File: config.mk
export PLATFORM = asap7
export DESIGN_NAME = uart_tx_buffered_flat
export DESIGN_NICKNAME = d
export VERILOG_FILES = /design/src/rtl/uart_tx_buffered_pkg.sv /design/src/rtl/uart_tx_buffered_if.sv /design/src/rtl/uart_tx_buffered_sync_fifo.sv /design/src/rtl/uart_tx_buffered.sv /design/src/flat_wrapper.sv
export SDC_FILE = /design/constraint.sdc
export NUM_CORES = 1
export LEC_CHECK = 0
export ABC_AREA = 1
export BUFFER_PORTS_ARGS = -buffer_cell BUFx2_ASAP7_75t_R
export CORE_UTILIZATION = 64
export CORNER = TC
export CTS_CLUSTER_DIAMETER = 50
export CTS_CLUSTER_SIZE = 28
export DETAILED_ROUTE_END_ITERATION = 6
export GPL_ROUTABILITY_DRIVEN = 0
export PLACE_DENSITY = 0.86
export SLEW_MARGIN = 10
export SYNTH_ARGS = -nofsm -noshare
export SYNTH_HDL_FRONTEND = slang
export SYNTH_SLANG_ARGS = --single-unit
File: constraint.sdc
# times in ps, capacitances in fF
create_clock -name clk -period 830 [get_ports clk]
set_clock_uncertainty 5 [all_clocks]
set_input_delay 166 -clock clk [delete_from_list [all_inputs] [get_ports clk]]
set_output_delay 166 -clock clk [all_outputs]
set_load 10 [all_outputs]
File: src/rtl/uart_tx_buffered_pkg.sv
// Shared constants for the UART TX/RX slice: FSM encodings, frame geometry, baud default.
package uart_tx_buffered_pkg;

    localparam int DEFAULT_CLKS_PER_BIT = 868;  // 100 MHz / 115200
    localparam int DATA_BITS            = 8;
    localparam int FRAME_BITS           = 10;   // start + 8 data + stop

    typedef enum logic [1:0] {
        ST_IDLE  = 2'd0,
        ST_START = 2'd1,
        ST_DATA  = 2'd2,
        ST_STOP  = 2'd3
    } tx_state_e;

endpackage

File: src/rtl/uart_tx_buffered_if.sv
// Byte push handshake between the I/O execution unit (master) and the UART TX buffer (slave).
interface uart_tx_buffered_if;

    logic       en;
    logic [7:0] data_send;
    logic       rdy;

    modport master (output en, output data_send, input rdy);
    modport slave  (input en, input data_send, output rdy);

endinterface

File: src/rtl/uart_tx_buffered_sync_fifo.sv
// Single-clock FIFO with occupancy count; shared between the TX path and the future RX path.
module sync_fifo #(
    parameter int WIDTH = 8,
    parameter int DEPTH = 4
) (
    input  logic                       clk,
    input  logic                       reset,
    input  logic                       push,
    input  logic                       pop,
    input  logic [WIDTH-1:0]           din,
    output logic [WIDTH-1:0]           dout,
    output logic                       full,
    output logic                       empty,
    output logic [$clog2(DEPTH+1)-1:0] count
);

    localparam int PTR_W = $clog2(DEPTH);
    localparam int CNT_W = $clog2(DEPTH + 1);

    logic [WIDTH-1:0] mem [DEPTH];
    logic [PTR_W-1:0] wr_ptr_q, rd_ptr_q;
    logic [CNT_W-1:0] count_q;
    logic             do_push, do_pop;

    // Full/empty come from the registered count, so a push while full is
    // rejected even when a pop frees a slot on the same edge.
    assign full    = (count_q == CNT_W'(DEPTH));
    assign empty   = (count_q == '0);
    assign do_push = push && !full;
    assign do_pop  = pop && !empty;

    always_ff @(posedge clk or posedge reset) begin
        if (reset) begin
            wr_ptr_q <= '0;
            rd_ptr_q <= '0;
            count_q  <= '0;
        end else begin
            if (do_push) wr_ptr_q <= wr_ptr_q + 1'b1;
            if (do_pop)  rd_ptr_q <= rd_ptr_q + 1'b1;
            case ({do_push, do_pop})
                2'b10:   count_q <= count_q + 1'b1;
                2'b01:   count_q <= count_q - 1'b1;
                default: count_q <= count_q;
            endcase
        end
    end

    always_ff @(posedge clk) begin
        if (do_push) mem[wr_ptr_q] <= din;
    end

    assign dout  = mem[rd_ptr_q];
    assign count = count_q;

endmodule

File: src/rtl/uart_tx_buffered.sv
// Buffered 8N1 UART transmitter: byte FIFO in front of a baud-timed serialiser FSM.
module uart_tx_buffered
    import uart_tx_buffered_pkg::*;
#(
    parameter int CLKS_PER_BIT = DEFAULT_CLKS_PER_BIT,
    parameter int FIFO_DEPTH   = 4
) (
    input  logic                clk,
    input  logic                reset,
    uart_tx_buffered_if.slave   tx_if,
    output logic                busy,
    output logic                txd
);

    localparam int BAUD_W = (CLKS_PER_BIT > 1) ? $clog2(CLKS_PER_BIT) : 1;
    localparam int CNT_W  = $clog2(FIFO_DEPTH + 1);

    tx_state_e         state_q;
    logic [BAUD_W-1:0] baud_q;
    logic [2:0]        bit_idx_q;
    logic [7:0]        shift_q;
    logic              txd_q;

    logic [7:0]        fifo_dout;
    logic              fifo_full, fifo_empty;
    logic [CNT_W-1:0]  fifo_count;
    logic              baud_term, pop;

    assign baud_term = (baud_q == BAUD_W'(CLKS_PER_BIT - 1));
    // Pop from IDLE, or at the end of a stop bit to chain frames with no idle gap.
    assign pop = !fifo_empty &&
                 ((state_q == ST_IDLE) || (state_q == ST_STOP && baud_term));

    sync_fifo #(
        .WIDTH (8),
        .DEPTH (FIFO_DEPTH)
    ) u_fifo (
        .clk   (clk),
        .reset (reset),
        .push  (tx_if.en),
        .pop   (pop),
        .din   (tx_if.data_send),
        .dout  (fifo_dout),
        .full  (fifo_full),
        .empty (fifo_empty),
        .count (fifo_count)
    );

    always_ff @(posedge clk or posedge reset) begin
        if (reset) begin
            state_q   <= ST_IDLE;
            baud_q    <= '0;
            bit_idx_q <= '0;
            shift_q   <= '0;
            txd_q     <= 1'b1;
        end else begin
            case (state_q)
                ST_IDLE: begin
                    baud_q <= '0;
                    txd_q  <= 1'b1;
                    if (!fifo_empty) begin
                        shift_q <= fifo_dout;
                        txd_q   <= 1'b0;
                        state_q <= ST_START;
                    end
                end
                ST_START: begin
                    if (baud_term) begin
                        baud_q    <= '0;
                        bit_idx_q <= '0;
                        txd_q     <= shift_q[0];
                        state_q   <= ST_DATA;
                    end else begin
                        baud_q <= baud_q + 1'b1;
                    end
                end
                ST_DATA: begin
                    if (baud_term) begin
                        baud_q <= '0;
                        if (bit_idx_q == 3'(DATA_BITS - 1)) begin
                            txd_q   <= 1'b1;
                            state_q <= ST_STOP;
                        end else begin
                            shift_q   <= shift_q >> 1;
                            txd_q     <= shift_q[1];
                            bit_idx_q <= bit_idx_q + 1'b1;
                        end
                    end else begin
                        baud_q <= baud_q + 1'b1;
                    end
                end
                ST_STOP: begin
                    if (baud_term) begin
                        baud_q <= '0;
                        if (!fifo_empty) begin
                            shift_q <= fifo_dout;
                            txd_q   <= 1'b0;
                            state_q <= ST_START;
                        end else begin
                            state_q <= ST_IDLE;
                        end
                    end else begin
                        baud_q <= baud_q + 1'b1;
                    end
                end
                default: state_q <= ST_IDLE;
            endcase
        end
    end

    assign tx_if.rdy = !fifo_full;
    assign busy      = (state_q != ST_IDLE) || (fifo_count != '0);
    assign txd       = txd_q;

endmodule

File: src/flat_wrapper.sv
// flat-port wrapper written by rule: the top's interface ports become plain ports
module uart_tx_buffered_flat import uart_tx_buffered_pkg::*;
#(
    parameter int CLKS_PER_BIT = DEFAULT_CLKS_PER_BIT,
    parameter int FIFO_DEPTH   = 4
)
  (clk, reset, busy, txd, tx_if_en, tx_if_data_send, tx_if_rdy);
  uart_tx_buffered_if tx_if_i ();
  input  logic clk;
  input  logic reset;
  output logic busy;
  output logic txd;
  input wire logic [$bits(tx_if_i.en)-1:0] tx_if_en;
  input wire logic [$bits(tx_if_i.data_send)-1:0] tx_if_data_send;
  output wire logic [$bits(tx_if_i.rdy)-1:0] tx_if_rdy;
  assign tx_if_i.en = tx_if_en;
  assign tx_if_i.data_send = tx_if_data_send;
  assign tx_if_rdy = tx_if_i.rdy;
  uart_tx_buffered #(.CLKS_PER_BIT(CLKS_PER_BIT), .FIFO_DEPTH(FIFO_DEPTH)) u_core (.clk(clk), .reset(reset), .tx_if(tx_if_i), .busy(busy), .txd(txd));
endmodule
After elaboration in Yosys (flattened, before gate mapping)
Memories as Yosys holds them, arrays and structs flattened.
Cells that the tools add are included.
W data, S select, Z words.
{ "classes": {"shifts": 0, "mux": 28, "div": 0, "n_mul": 0, "n_lt_le_gt_ge": 0, "reduce_logical": 20, "bitwise": 0, "n_eq_ne": 15, "add_sub_neg": 6} }
{ "ops": {"columns": ["cell", "n"], "rows": [
  ["$mux W8", 4],
  ["$pmux W8 S3", 1],
  ["$pmux W10 S2", 1],
  ["$pmux W3 S2", 2],
  ["$reduce_and A4 Y1", 3],
  ["$add A10 B1 Y10 const B", 1],
  ["$eq A10 B10 Y1 const B", 1],
  ["$mux W10", 1],
  ["$mux W2", 5],
  ["$mux W1", 9],
  ["$mux W3", 3],
  ["$ne A2 B1 Y1 const B", 4],
  ["$pmux W2 S4", 1],
  ["$add A3 B1 Y3 const B", 2],
  ["$eq A2 B2 Y1 const B", 3],
  ["$eq A3 B3 Y1 const B", 2],
  ["$ne A2 B2 Y1 const B", 3],
  ["$reduce_bool A2 Y1", 3],
  ["$reduce_bool A3 Y1", 2],
  ["$reduce_and A5 Y1", 1],
  ["$add A2 B1 Y2 const B", 2],
  ["$eq A2 B1 Y1 const B", 2],
  ["$logic_and A1 B1 Y1", 4],
  ["$pmux W1 S4", 1],
  ["other kinds (6)", 8]
]} }
{ "word_totals": {"word_cells": 78, "latchBits": 0, "mem_count": 1, "register_bits": 31, "romBits": 0, "ram_bits": 32} }
{ "mem_list": {"columns": ["name", "words", "word_bits", "read_ports", "rd_ports_with_merged_regs", "wr", "line", "source"], "rows": [
  ["u_core.u_fifo.mem", 4, 8, 1, 0, 1, "uart_tx_buffered_sync_fifo.sv:20", "logic [WIDTH-1:0] mem [DEPTH];"]
]} }

Longest topological paths before layout
Gate-level depths: netlist of the first run.
{ "depth": {"ltp_word": 7, "ltp_mapped": 10} }

Cells and area by module
A second synthesis of the first run with hierarchy kept.
{ "unflattened": {"hier_cells": 394, "hier_area_um2": 53.130} }
{ "by_module_without_submodules": {"columns": ["mod", "n_inst", "area_each_um2", "cells_each", "seq_area_each_um2"], "rows": [
  ["sync_fifo", 1, 28.766, 217, 11.985],
  ["uart_tx_buffered", 1, 24.363, 177, 9.098]
]} }

Worst setup path before layout of the first run
No wires, ideal clock.
{ "synth_path": {"kind": "register -> output", "from": "reg u_core.state_q[1]", "to": "out busy", "path_slack_ps": 475.0, "t_arrival_ps": 184.0, "stages_incl_launch_ff": 5, "path_cell_list": "DFFASRHQNx1 -> BUFx3 -> AND2x2 -> AND3x1 -> INVx1"} }
{ "synth_via": {"elab_chain_len": 2} }
{ "synth_lines": {"columns": ["item", "line", "source"], "rows": [
  ["from (decl)", "uart_tx_buffered.sv:18", "tx_state_e state_q;"],
  ["from (signal assigned)", "uart_tx_buffered.sv:51", "state_q <= ST_IDLE;"],
  ["from (signal assigned)", "uart_tx_buffered.sv:64", "state_q <= ST_START;"],
  ["from (signal assigned)", "uart_tx_buffered.sv:72", "state_q <= ST_DATA;"],
  ["$reduce_bool A2 Y1", "uart_tx_buffered.sv:112", "assign busy = (state_q != ST_IDLE) || (fifo_count != '0);"],
  ["$logic_or A1 B1 Y1", "uart_tx_buffered.sv:112", null],
  ["to (decl)", "flat_wrapper.sv:11", "output logic busy;"]
]} }
No other way between the ends.

Worst setup path in the final report of the first run
Same ends and word-level chain as after synthesis.

==> metrics.yaml, run 1 <==
cts:
  cts_setup_buffers: 0
  cts_inserted_buffers: 9
  cts_sinks: 63
  cts_root_buf: "BUFx2"
  htreeDepth: 3
  clk_latency_ps: 65
  holdBufCountCts: 0
  clk_pin_slew_worst_paths_ps: 36
  cts_tree: "built"
  clockBufferDepth: 2
  cts.repair.resized: 0
yosys:
  syn_area_um2: 47.5
  ys_top_cells_by_area: "DFFASRHQNx1, DFFHQNx1, AO21x1"
  async_flop_share_pct: 49.2
  synthFlopType: "DFFHQNx1"
  synth.distinct_cells: 31
  synthCells: 351
  synth_top_cell_by_area: "DFFASRHQNx1"
  avgSynthCellArea_um2: 0.135
  seq_area_frac_synth_pct: 44.4
  synth_seq_cells: 63
  synth_top_area_share_pct: 24.7
  synth_warnings: 1
layout:
  n_antenna_cell: 0
  area.growth.synth_to_final_pct: 11.3
  seq_area_um2: 21.1
  multi_input_area_um2: 23.0
  fillCellCount: 356
  fin_util_pct: 73.5
  drive_above_1_share_pct: 20.6
  num-nets-final: 404
route:
  first_iter_violations: 51
  postRouteWirelength_um: 734
  avgViaCountPerCell: 6.65
  num_vias: 3060
  drc: 0
  routedWlPerCell_um: 1.60
  ant_nets: 0
  firstDrtPassIters: 2
sta:
  tightest_slew_ps: 149
  max_slew_margin_pct: 53.4
  fmax_mhz: 2220
  rsz0062_at_grt: "no"
  period_share_pct: 54.2
  finalHoldViolCount: 0
  finalSetupTns_ps: 0
  drv_slew: 0
  report.final.setup_viol: 0
  fin_crit_ps: 450
critical_path:
  cp-end-kind: "primary output"
  start_kind: "flop"
  crit_fanout: 11
  critPathKind: "reg -> out"
  cp_slowest_cell: "DFFASRHQNx1"
  crit_required_ps: 659
  crit_arrival_ps: 279
  crit_path_cell_trace: "AND2x2, AND3x1, INVx1, BUFx2"
  critPathMaxStageDelay_ps: 101
floorplanning:
  start_util_pct: 66.1
  coreArea_um2: 71.9
  die_h_um: 10.6
  rows: 31
  fp.dieArea_um2: 113
  fp.dieW_um: 10.6
  pin_count: 14
global_route:
  grt-ovfl-total: 0
  grt_first_pass_wirelength_um: 1260
  first_global_vias: 2825
  grtUsageTotal_pct: 8.81
  grt_start_max_net_pins: 32
worst_hold_path:
  min_path_type: "reg -> reg"
status:
  status: "finished clean"
pwr:
  pwr_density_cell_nw_per_um2: 6510
  power.leakage_nw: 43.3
  ir_drop_mv: 1.79
run:
  drv_cap: 0
placement:
  io_buffers: 13
  hpwl_um: 522
kinds of logic (layout without fill, tap and decap cells):
logic type      after synthesis  count (layout)  share of synthesized area, %
simple gates                121             121                          24.1
flops                        63              63                          44.4
compound gates              110             110                          22.2
xor+xnor                      6               6                          2.03
other cells                   1              31                        0.0921
buf+inv                      50              67                          7.12
where the power goes:
part / switching (mW) / internal (mW) / total (mW)
Sequential: 0.0213 / 0.125 / 0.146
Clock: 0.0367 / 0.0648 / 0.101
Combinational: 0.0441 / 0.0518 / 0.0959
Total: 0.102 / 0.242 / 0.344
per-stage QoR:
stage / hold slack (ps) / power (mW) / instance area, um2 / setup slack, ps / cells
after floorplan: 49.5 / 0.244 / 48.8 / 475 / 381
after global placement: 51.0 / 0.244 / 50.1 / 457 / 444
after detailed placement: 51.6 / 0.246 / 50.1 / 456 / 444
after CTS: 49.1 / 0.344 / 52.9 / 378 / 460
after global routing: 50.4 / 0.353 / 52.9 / 365 / 460
final: 48.4 / 0.344 / 52.9 / 380 / 460
layout make-up:
type                            count  area share, %
Timing Repair Buffer               14           1.96
Clock inverter                      2          0.359
Clock buffer                       14           4.94
Sequential cell                    63           39.9
Tie cell                           31           2.57
Tap cell                           62           3.42
Inverter                           37           3.39
Multi-Input combinational cell    237           43.5
path summary, 6_finish.rpt:
| path | slack, ps | to | from | cells past startpoint |
|---|---|---|---|---|
| hold / removal | 48 | u_core.txd | u_core.txd | 1 |
| min in group asynchronous | 119 | u_core.u_fifo.wr_ptr_q[1] | reset | 3 |
| setup / recovery | 380 | busy | u_core.state_q[1] | 4 |
| hold reg to reg | 48 | u_core.txd | u_core.txd | 1 |
| max in group asynchronous | 634 | u_core.txd | reset | 3 |
| setup reg to reg | 481 | u_core.shift_q[7] | u_core.state_q[0] | 10 |
cell usage in the layout (no fill, tap or decap), types with 5 or more instances in the layout:
cell         count
AND3x1          14
NAND2x1         39
TIEHIx1         31
AO21x2           5
DFFHQNx1        32
OR3x1            9
OAI21x1         13
BUFx2           22
AOI21x1          5
AO21x1          67
INVx1           31
NOR2x1          35
AND2x2           6
OA21x2          19
DFFASRHQNx1     31
NAND3x1          6
worst max-delay path: cells and delay by family (launching register included):
family	cells	cell delay, ps
flops	1	101
buf+inv	2	46
simple gates	2	65
registers in the layout (all words and copies together) (netlist names):
name	cells
u_core.shift_q	8
u_core.txd	1
u_core.state_q	2
u_core.baud_q	10
u_core.u_fifo.rd_ptr_q	2
u_core.bit_idx_q	3
u_core.u_fifo.wr_ptr_q	2
u_core.u_fifo.count	3
u_core.u_fifo.mem	32
cell usage after synthesis (2+ instances only):
cell and count:
NOR2x2 4, AND2x2 6, OR3x1 9, AOI21x1 5
OR2x2 3, OA21x2 19, OAI21x1 13, NAND2x1 39
NOR2x1 35, XNOR2x2 2, INVx1 31, AO21x1 67
AND3x1 14, XOR2x2 4, AND4x1 2, BUFx2 5
DFFASRHQNx1 31, BUFx6f 6, INVx2 3, DFFHQNx1 32
AO21x2 5, NAND2x2 2, NAND3x1 6
routing by layer:
| metal | global-route usage (%) | wire length [um] | vias to the layer above |
|---|---|---|---|
| M5 | 3.10 | 19 | 0 |
| M3 | 18.4 | 383 | 144 |
| M7 | 0 | 0 | - |
| M4 | 2.61 | 53 | 21 |
| M6 | 0 | 0 | 0 |
| M1 | - | - | 1202 |
| M2 | 18.9 | 277 | 1693 |
(Power assumes the default switching activity.)
==> run 2: changes to the inputs <==
--- a/config.mk
+++ b/config.mk
@@ -7,13 +7,13 @@
 export LEC_CHECK = 0
 export ABC_AREA = 1
 export BUFFER_PORTS_ARGS = -buffer_cell BUFx2_ASAP7_75t_R
-export CORE_UTILIZATION = 64
+export CORE_UTILIZATION = 61
 export CORNER = TC
 export CTS_CLUSTER_DIAMETER = 50
 export CTS_CLUSTER_SIZE = 28
 export DETAILED_ROUTE_END_ITERATION = 6
 export GPL_ROUTABILITY_DRIVEN = 0
-export PLACE_DENSITY = 0.86
+export PLACE_DENSITY = 0.83
 export SLEW_MARGIN = 10
 export SYNTH_ARGS = -nofsm -noshare
 export SYNTH_HDL_FRONTEND = slang
==> constraint.sdc (replaced) <==
# times in ps, capacitances in fF
create_clock -name clk -period 430 [get_ports clk]
set_clock_uncertainty 5 [all_clocks]
set_input_delay 86 -clock clk [delete_from_list [all_inputs] [get_ports clk]]
set_output_delay 86 -clock clk [all_outputs]
set_load 10 [all_outputs]
==> run 2 against run 1 <==
Against the previous run: design area shrank 1.2%; final cell count grew 0.65%; routed wire length grew 2.7%; critical path type unchanged; sequential share of layout area grew 0.48 points; power grew 79%; largest cell class unchanged; largest power group unchanged; sequential power grew 94%.
==> metrics.yaml, run 2 (synthesis results as in run 1) <==
sta:
  fin_crit_ps: 371
  rsz0062_at_grt: "no"
  max_slew_margin_pct: 51.2  # -2.2 points
  finalHoldViolCount: 0  # unchanged
  fmax_mhz: 2700
  period_share_pct: 86.3
  drv_slew: 0  # unchanged
  report.final.setup_viol: 0  # unchanged
  tightest_slew_ps: 156  # +7.07 ps
  finalSetupTns_ps: 0  # unchanged
  setup_slack_ps: 59.0  # -321 ps
route:
  firstDrtPassIters: 4  # +2
  postRouteWirelength_um: 754  # +2.7%
  routedWlPerCell_um: 1.63  # +2.1%
  wl_m2_um: 287  # +3.6%
  drc: 0  # unchanged
  wl_m4_um: 63  # +19%
  wl_m3_um: 381  # -0.52%
  ant_nets: 0  # unchanged
  num_vias: 3050  # -0.33%
  avgViaCountPerCell: 6.59  # -0.97%
  first_iter_violations: 43  # -16%
layout:
  fin_util_pct: 69.1  # -4.4 points
  num-nets-final: 405  # +0.25%
  drive_above_1_share_pct: 20.8  # +0.20 points
  fillCellCount: 405  # +14%
  regMostFlops: "u_core.u_fifo.mem"
  area.growth.synth_to_final_pct: 9.98
  n_antenna_cell: 0  # unchanged
  largest_reg_flops: 32  # unchanged
  fin_area_um2: 52.2  # -1.2%
  reg.largest.list: "u_core.u_fifo.mem (32), u_core.baud_q (10), u_core.shift_q (8)"
  final_common_cell: "AO21x1"
  mostFrequentLayoutCells: "AO21x1, NAND2x1, NOR2x1"
critical_path:
  path_delay_family: "flip-flops"
  crit_fanout: 11  # unchanged
  crit_path_cell_trace: "AND2x2, AND3x1, INVx1, BUFx2"
  start_kind: "flop"
  critPathBufInv: 2  # unchanged
  crit_arrival_ps: 280  # about the same
  cp-end-kind: "primary output"
  cp_slowest_cell: "DFFASRHQNx1"
  critPathKind: "reg -> out"
  crit_required_ps: 339  # -320 ps
  critPathMaxStageDelay_ps: 102  # about the same
floorplanning:
  die_h_um: 10.8  # +2.0%
  start_util_pct: 62.8  # -3.3 points
  fp.dieArea_um2: 117  # +4.0%
  coreArea_um2: 75.6  # +5.2%
  pin_count: 14  # unchanged
  rows: 32  # +3.2%
  fp.dieW_um: 10.8  # +2.0%
worst_hold_path:
  min_path_type: "in -> reg"
cts:
  clockBufferDepth: 2  # unchanged
  clk_latency_ps: 64  # about the same
  cts_root_buf: "BUFx2"
  cts_setup_buffers: 0  # unchanged
  clk_pin_slew_worst_paths_ps: 36  # about the same
  cts_inserted_buffers: 9  # unchanged
  htreeDepth: 3  # unchanged
  cts.repair.resized: 0  # unchanged
  holdBufCountCts: 0  # unchanged
  cts_sinks: 63  # unchanged
  cts_tree: "built"
pwr:
  power.leakage_nw: 42.1  # -2.7%
  pwr_density_cell_nw_per_um2: 11800  # +82%
  ir_drop_mv: 2.87  # +61%
  power_mw: 0.617  # +79%
placement:
  hpwl_um: 547  # +4.9%
  io_buffers: 13  # unchanged
  place_ws_ps: 102  # -355 ps
  placed_area_um2: 50.2  # +0.29%
run:
  drv_cap: 0  # unchanged
global_route:
  grt-ovfl-total: 0  # unchanged
  first_global_vias: 2916  # +3.2%
  grt_first_pass_wirelength_um: 1290  # +2.5%
  grtUsageTotal_pct: 8.71  # -0.10 points
  grt_start_max_net_pins: 19  # -41%
status:
  status: "finished clean"
run 2: changes by cell type in the layout (fill, tap and decap cells not counted):
cell    delta
BUFx24     -2
INVx3      +2
BUFx2      +1
BUFx3      +1
INVx6      -1
run 2: cell type report:
cell class              count  area (um2)  share of cell area (%)
well taps                  64        1.87                    3.57
clock inverters             3       0.219                   0.419
tie cells                  31        1.36                    2.60
inverters                  37        1.79                    3.43
flip-flops and latches     63        21.1                    40.4
clock buffers              13        1.81                    3.46
multi-input cells         237        23.0                    44.0
repair buffers             15        1.12                    2.15
run 2: routing by layer:
metal	global-route usage (%)	vias to the layer above	share of wire, %
M1	-	1204	-
M5	3.04	0	2.8
M2	19.7	1654	38
M7	0	-	0
M6	0	0	0
M4	2.46	31	8.4
M3	17.4	161	51
run 2: power by group:
part	internal, mW	leakage [nW]	switching [mW]
clock	0.0816	2.65	0.0656
sequential	0.242	12.7	0.0415
combinational	0.100	26.8	0.0867
total	0.423	42.1	0.194
run 2: worst register-to-register path, stage delays in order, from the launching register on:
cell and delay, ps:
DFFASRHQNx1 83, INVx2 35, NOR2x2 38, INVx2 26, NOR2x1 21, INVx1 19
NOR2x1 20, NOR2x2 27, INVx4 22, NOR2x1 14, AO21x2 18
run 2: worst paths after layout:
path	start	end	slack [ps]	depth (start not counted)
max in group asynchronous	reset	u_core.shift_q[4]	277	3
min in group asynchronous	reset	u_core.u_fifo.wr_ptr_q[1]	49	2
hold / removal	tx_if_data_send[5]	u_core.u_fifo.mem[3][5]	36	2
setup reg to reg	u_core.state_q[0]	u_core.shift_q[7]	86	10
hold reg to reg	u_core.txd	u_core.txd	49	1
setup / recovery	u_core.state_q[1]	busy	59	4
run 2: stage by stage:
step	std cells	hold WS, ps
after detailed placement	447	51.9
after CTS	463	35.9
after global routing	463	32.0
final	463	36.3
after floorplan	381	49.5
after global placement	447	50.9
==> run 3: changes to the inputs <==
--- a/config.mk
+++ b/config.mk
@@ -7,12 +7,14 @@
 export LEC_CHECK = 0
 export ABC_AREA = 1
 export BUFFER_PORTS_ARGS = -buffer_cell BUFx2_ASAP7_75t_R
+export CORE_MARGIN = 2
 export CORE_UTILIZATION = 61
 export CORNER = TC
 export CTS_CLUSTER_DIAMETER = 50
 export CTS_CLUSTER_SIZE = 28
 export DETAILED_ROUTE_END_ITERATION = 6
 export GPL_ROUTABILITY_DRIVEN = 0
+export HOLD_SLACK_MARGIN = 10.0
 export PLACE_DENSITY = 0.83
 export SLEW_MARGIN = 10
 export SYNTH_ARGS = -nofsm -noshare
==> constraint.sdc (replaced) <==
# times in ps, capacitances in fF
create_clock -name clk -period 353 [get_ports clk]
set_clock_uncertainty 5 [all_clocks]
set_input_delay 70.6 -clock clk [delete_from_list [all_inputs] [get_ports clk]]
set_output_delay 70.6 -clock clk [all_outputs]
set_load 10 [all_outputs]
==> run 3 against run 2 <==
Against the previous run: design area up 0.67%; critical path depth up 1; via count down 0.52%; routed wire length up 1.5%; final cell count up 0.86%; flip-flop and latch count unchanged; power up 21%; non-clock buffer count up 4; die area up 40%; combinational power up 22%; core utilization up 0.46 points; critical path type unchanged.
==> metrics.yaml, run 3 (synthesis results as in run 1) <==
global_route:
  grt_first_pass_wirelength_um: 1290  # unchanged
  grt-ovfl-total: 0  # unchanged
  first_global_vias: 2832  # -2.9%
  grtUsageTotal_pct: 5.91  # -2.8 points
  grt_start_max_net_pins: 18  # -1
critical_path:
  crit_required_ps: 277  # -62 ps
  cp-end-kind: "primary output"
  critPathKind: "reg -> out"
  crit_fanout: 10  # -1
  cp-endpoint: "busy"
  r2r_setup_slack_ps: 41  # -46 ps
  r2r-start: "u_core.u_fifo.count[1]"
  path_delay_family: "buffers and inverters"
  path_depth: 5  # +1
  r2r_end: "u_core.u_fifo.mem[0][7]"
  crit_start: "u_core.state_q[1]"
  crit_path_cell_trace: "BUFx6f, AND2x2, AND3x1, INVx1, BUFx2"
  reg2reg_depth: 6  # -4
  critPathMaxStageDelay_ps: 71  # -31 ps
  start_kind: "flop"
  cp_slowest_cell: "DFFASRHQNx1"
  critPathBufInv: 3  # +1
  crit_arrival_ps: 265  # -15 ps
pwr:
  pwr_density_cell_nw_per_um2: 14200  # +20%
  power.leakage_nw: 43.0  # +2.1%
  ir_drop_mv: 3.71  # +29%
sta:
  finalSetupTns_ps: 0  # unchanged
  drv_slew: 0  # unchanged
  rsz0062_at_grt: "no"
  period_share_pct: 96.5
  finalHoldViolCount: 0  # unchanged
  fin_crit_ps: 340
  holdWs_ps: 21.2  # -15.2 ps
  report.final.setup_viol: 0  # unchanged
  fmax_mhz: 2940
  tightest_slew_ps: 143  # -13.1 ps
  setup_slack_ps: 12.5  # -46.5 ps
  max_slew_margin_pct: 55.3  # +4.1 points
cts:
  holdBufCountCts: 0  # unchanged
  htreeDepth: 3  # unchanged
  cts.repair.resized: 0  # unchanged
  cts_sinks: 63  # unchanged
  cts_inserted_buffers: 9  # unchanged
  cts_root_buf: "BUFx2"
  clk_latency_ps: 64  # about the same
  cts_tree: "built"
  cts_setup_buffers: 0  # unchanged
  clk_pin_slew_worst_paths_ps: 37  # about the same
  clockBufferDepth: 2  # unchanged
floorplanning:
  rows: 32  # unchanged
  coreArea_um2: 75.6  # unchanged
  fp.dieArea_um2: 164  # +40%
  pin_count: 14  # unchanged
  fp.dieW_um: 12.8  # +18%
  die_h_um: 12.8  # +18%
  start_util_pct: 62.8  # unchanged
route:
  wl_m3_um: 395  # +3.7%
  first_iter_violations: 100  # +130%
  ant_nets: 0  # unchanged
  highest_layer: "M5"
  wl_m2_um: 290  # +1.0%
  drc: 0  # unchanged
  postRouteWirelength_um: 765  # +1.5%
  firstDrtPassIters: 4  # unchanged
  num_vias: 3034  # -0.52%
  avgViaCountPerCell: 6.50  # -1.4%
  routedWlPerCell_um: 1.64  # +0.59%
  wl_m4_um: 61  # -3.2%
layout:
  regMostFlops: "u_core.u_fifo.mem"
  num-nets-final: 409  # +0.99%
  final_common_cell: "AO21x1"
  n_antenna_cell: 0  # unchanged
  reg.largest.list: "u_core.u_fifo.mem (32), u_core.baud_q (10), u_core.shift_q (8)"
  area.growth.synth_to_final_pct: 10.7
  layoutNonFillerInstCount: 467  # +0.86%
  mostFrequentLayoutCells: "AO21x1, NAND2x1, NOR2x1"
  drive_above_1_share_pct: 21.6  # +0.79 points
  largest_reg_flops: 32  # unchanged
run:
  drv_cap: 0  # unchanged
status:
  status: "finished clean"
placement:
  place_ws_ps: 43.8  # -57.8 ps
  hpwl_um: 565  # +3.3%
  io_buffers: 13  # unchanged
  dp_cells: 451  # +0.89%
worst_hold_path:
  min_path_type: "in -> reg"
run 3: cell count changes in the layout (fill, tap and decap cells not counted), sizes merged:
cell | before | now
BUF | 28 | 32
run 3: where the power goes:
part | total, mW | switching (mW) | internal, mW
clock | 0.175 | 0.0813 | 0.0934
combinational | 0.228 | 0.105 | 0.123
sequential | 0.344 | 0.0500 | 0.294
run 3: final cells by class:
| class | instances | area, um2 |
|---|---|---|
| clock buffers | 13 | 1.72 |
| clock inverters | 3 | 0.248 |
| fillers | 413 | 23.0 |
| inverters | 37 | 1.79 |
| multi-input cells | 237 | 23.0 |
| flip-flops and latches | 63 | 21.1 |
| well taps | 64 | 1.87 |
| tie cells | 31 | 1.36 |
| repair buffers | 19 | 1.53 |
run 3: worst min path at each step:
stage / slack, ps / end / startpoint / cells past startpoint
2_1_floorplan: 50 / u_core.shift_q[2] / u_core.shift_q[2] / 1
3_3_place_gp: 51 / u_core.shift_q[1] / u_core.shift_q[1] / 1
3_5_place_dp: 52 / u_core.shift_q[2] / u_core.shift_q[2] / 1
4_1_cts: 19 / u_core.u_fifo.mem[2][5] / tx_if_data_send[5] / 2
5_1_grt: 14 / u_core.u_fifo.mem[3][3] / tx_if_data_send[3] / 2
6_report: 21 / u_core.u_fifo.mem[2][3] / tx_if_data_send[3] / 2
run 3: through the flow:
stage / power (mW) / instance area [um2] / util [%]
2_1_floorplan: 0.573 / 48.8 / -
3_3_place_gp: 0.576 / 50.5 / 66.9
3_5_place_dp: 0.579 / 50.5 / 66.9
4_1_cts: 0.747 / 52.5 / 69.5
5_1_grt: 0.771 / 52.6 / 69.6
6_report: 0.747 / 52.6 / 69.6
run 3: layer usage:
layer | GRT usage (%) | up-vias
M1 | - | 1212
M2 | 12.8 | 1668
M3 | 11.9 | 139
M4 | 1.74 | 15
M5 | 2.25 | 0
M6 | 0 | 0
M7 | 0 | -
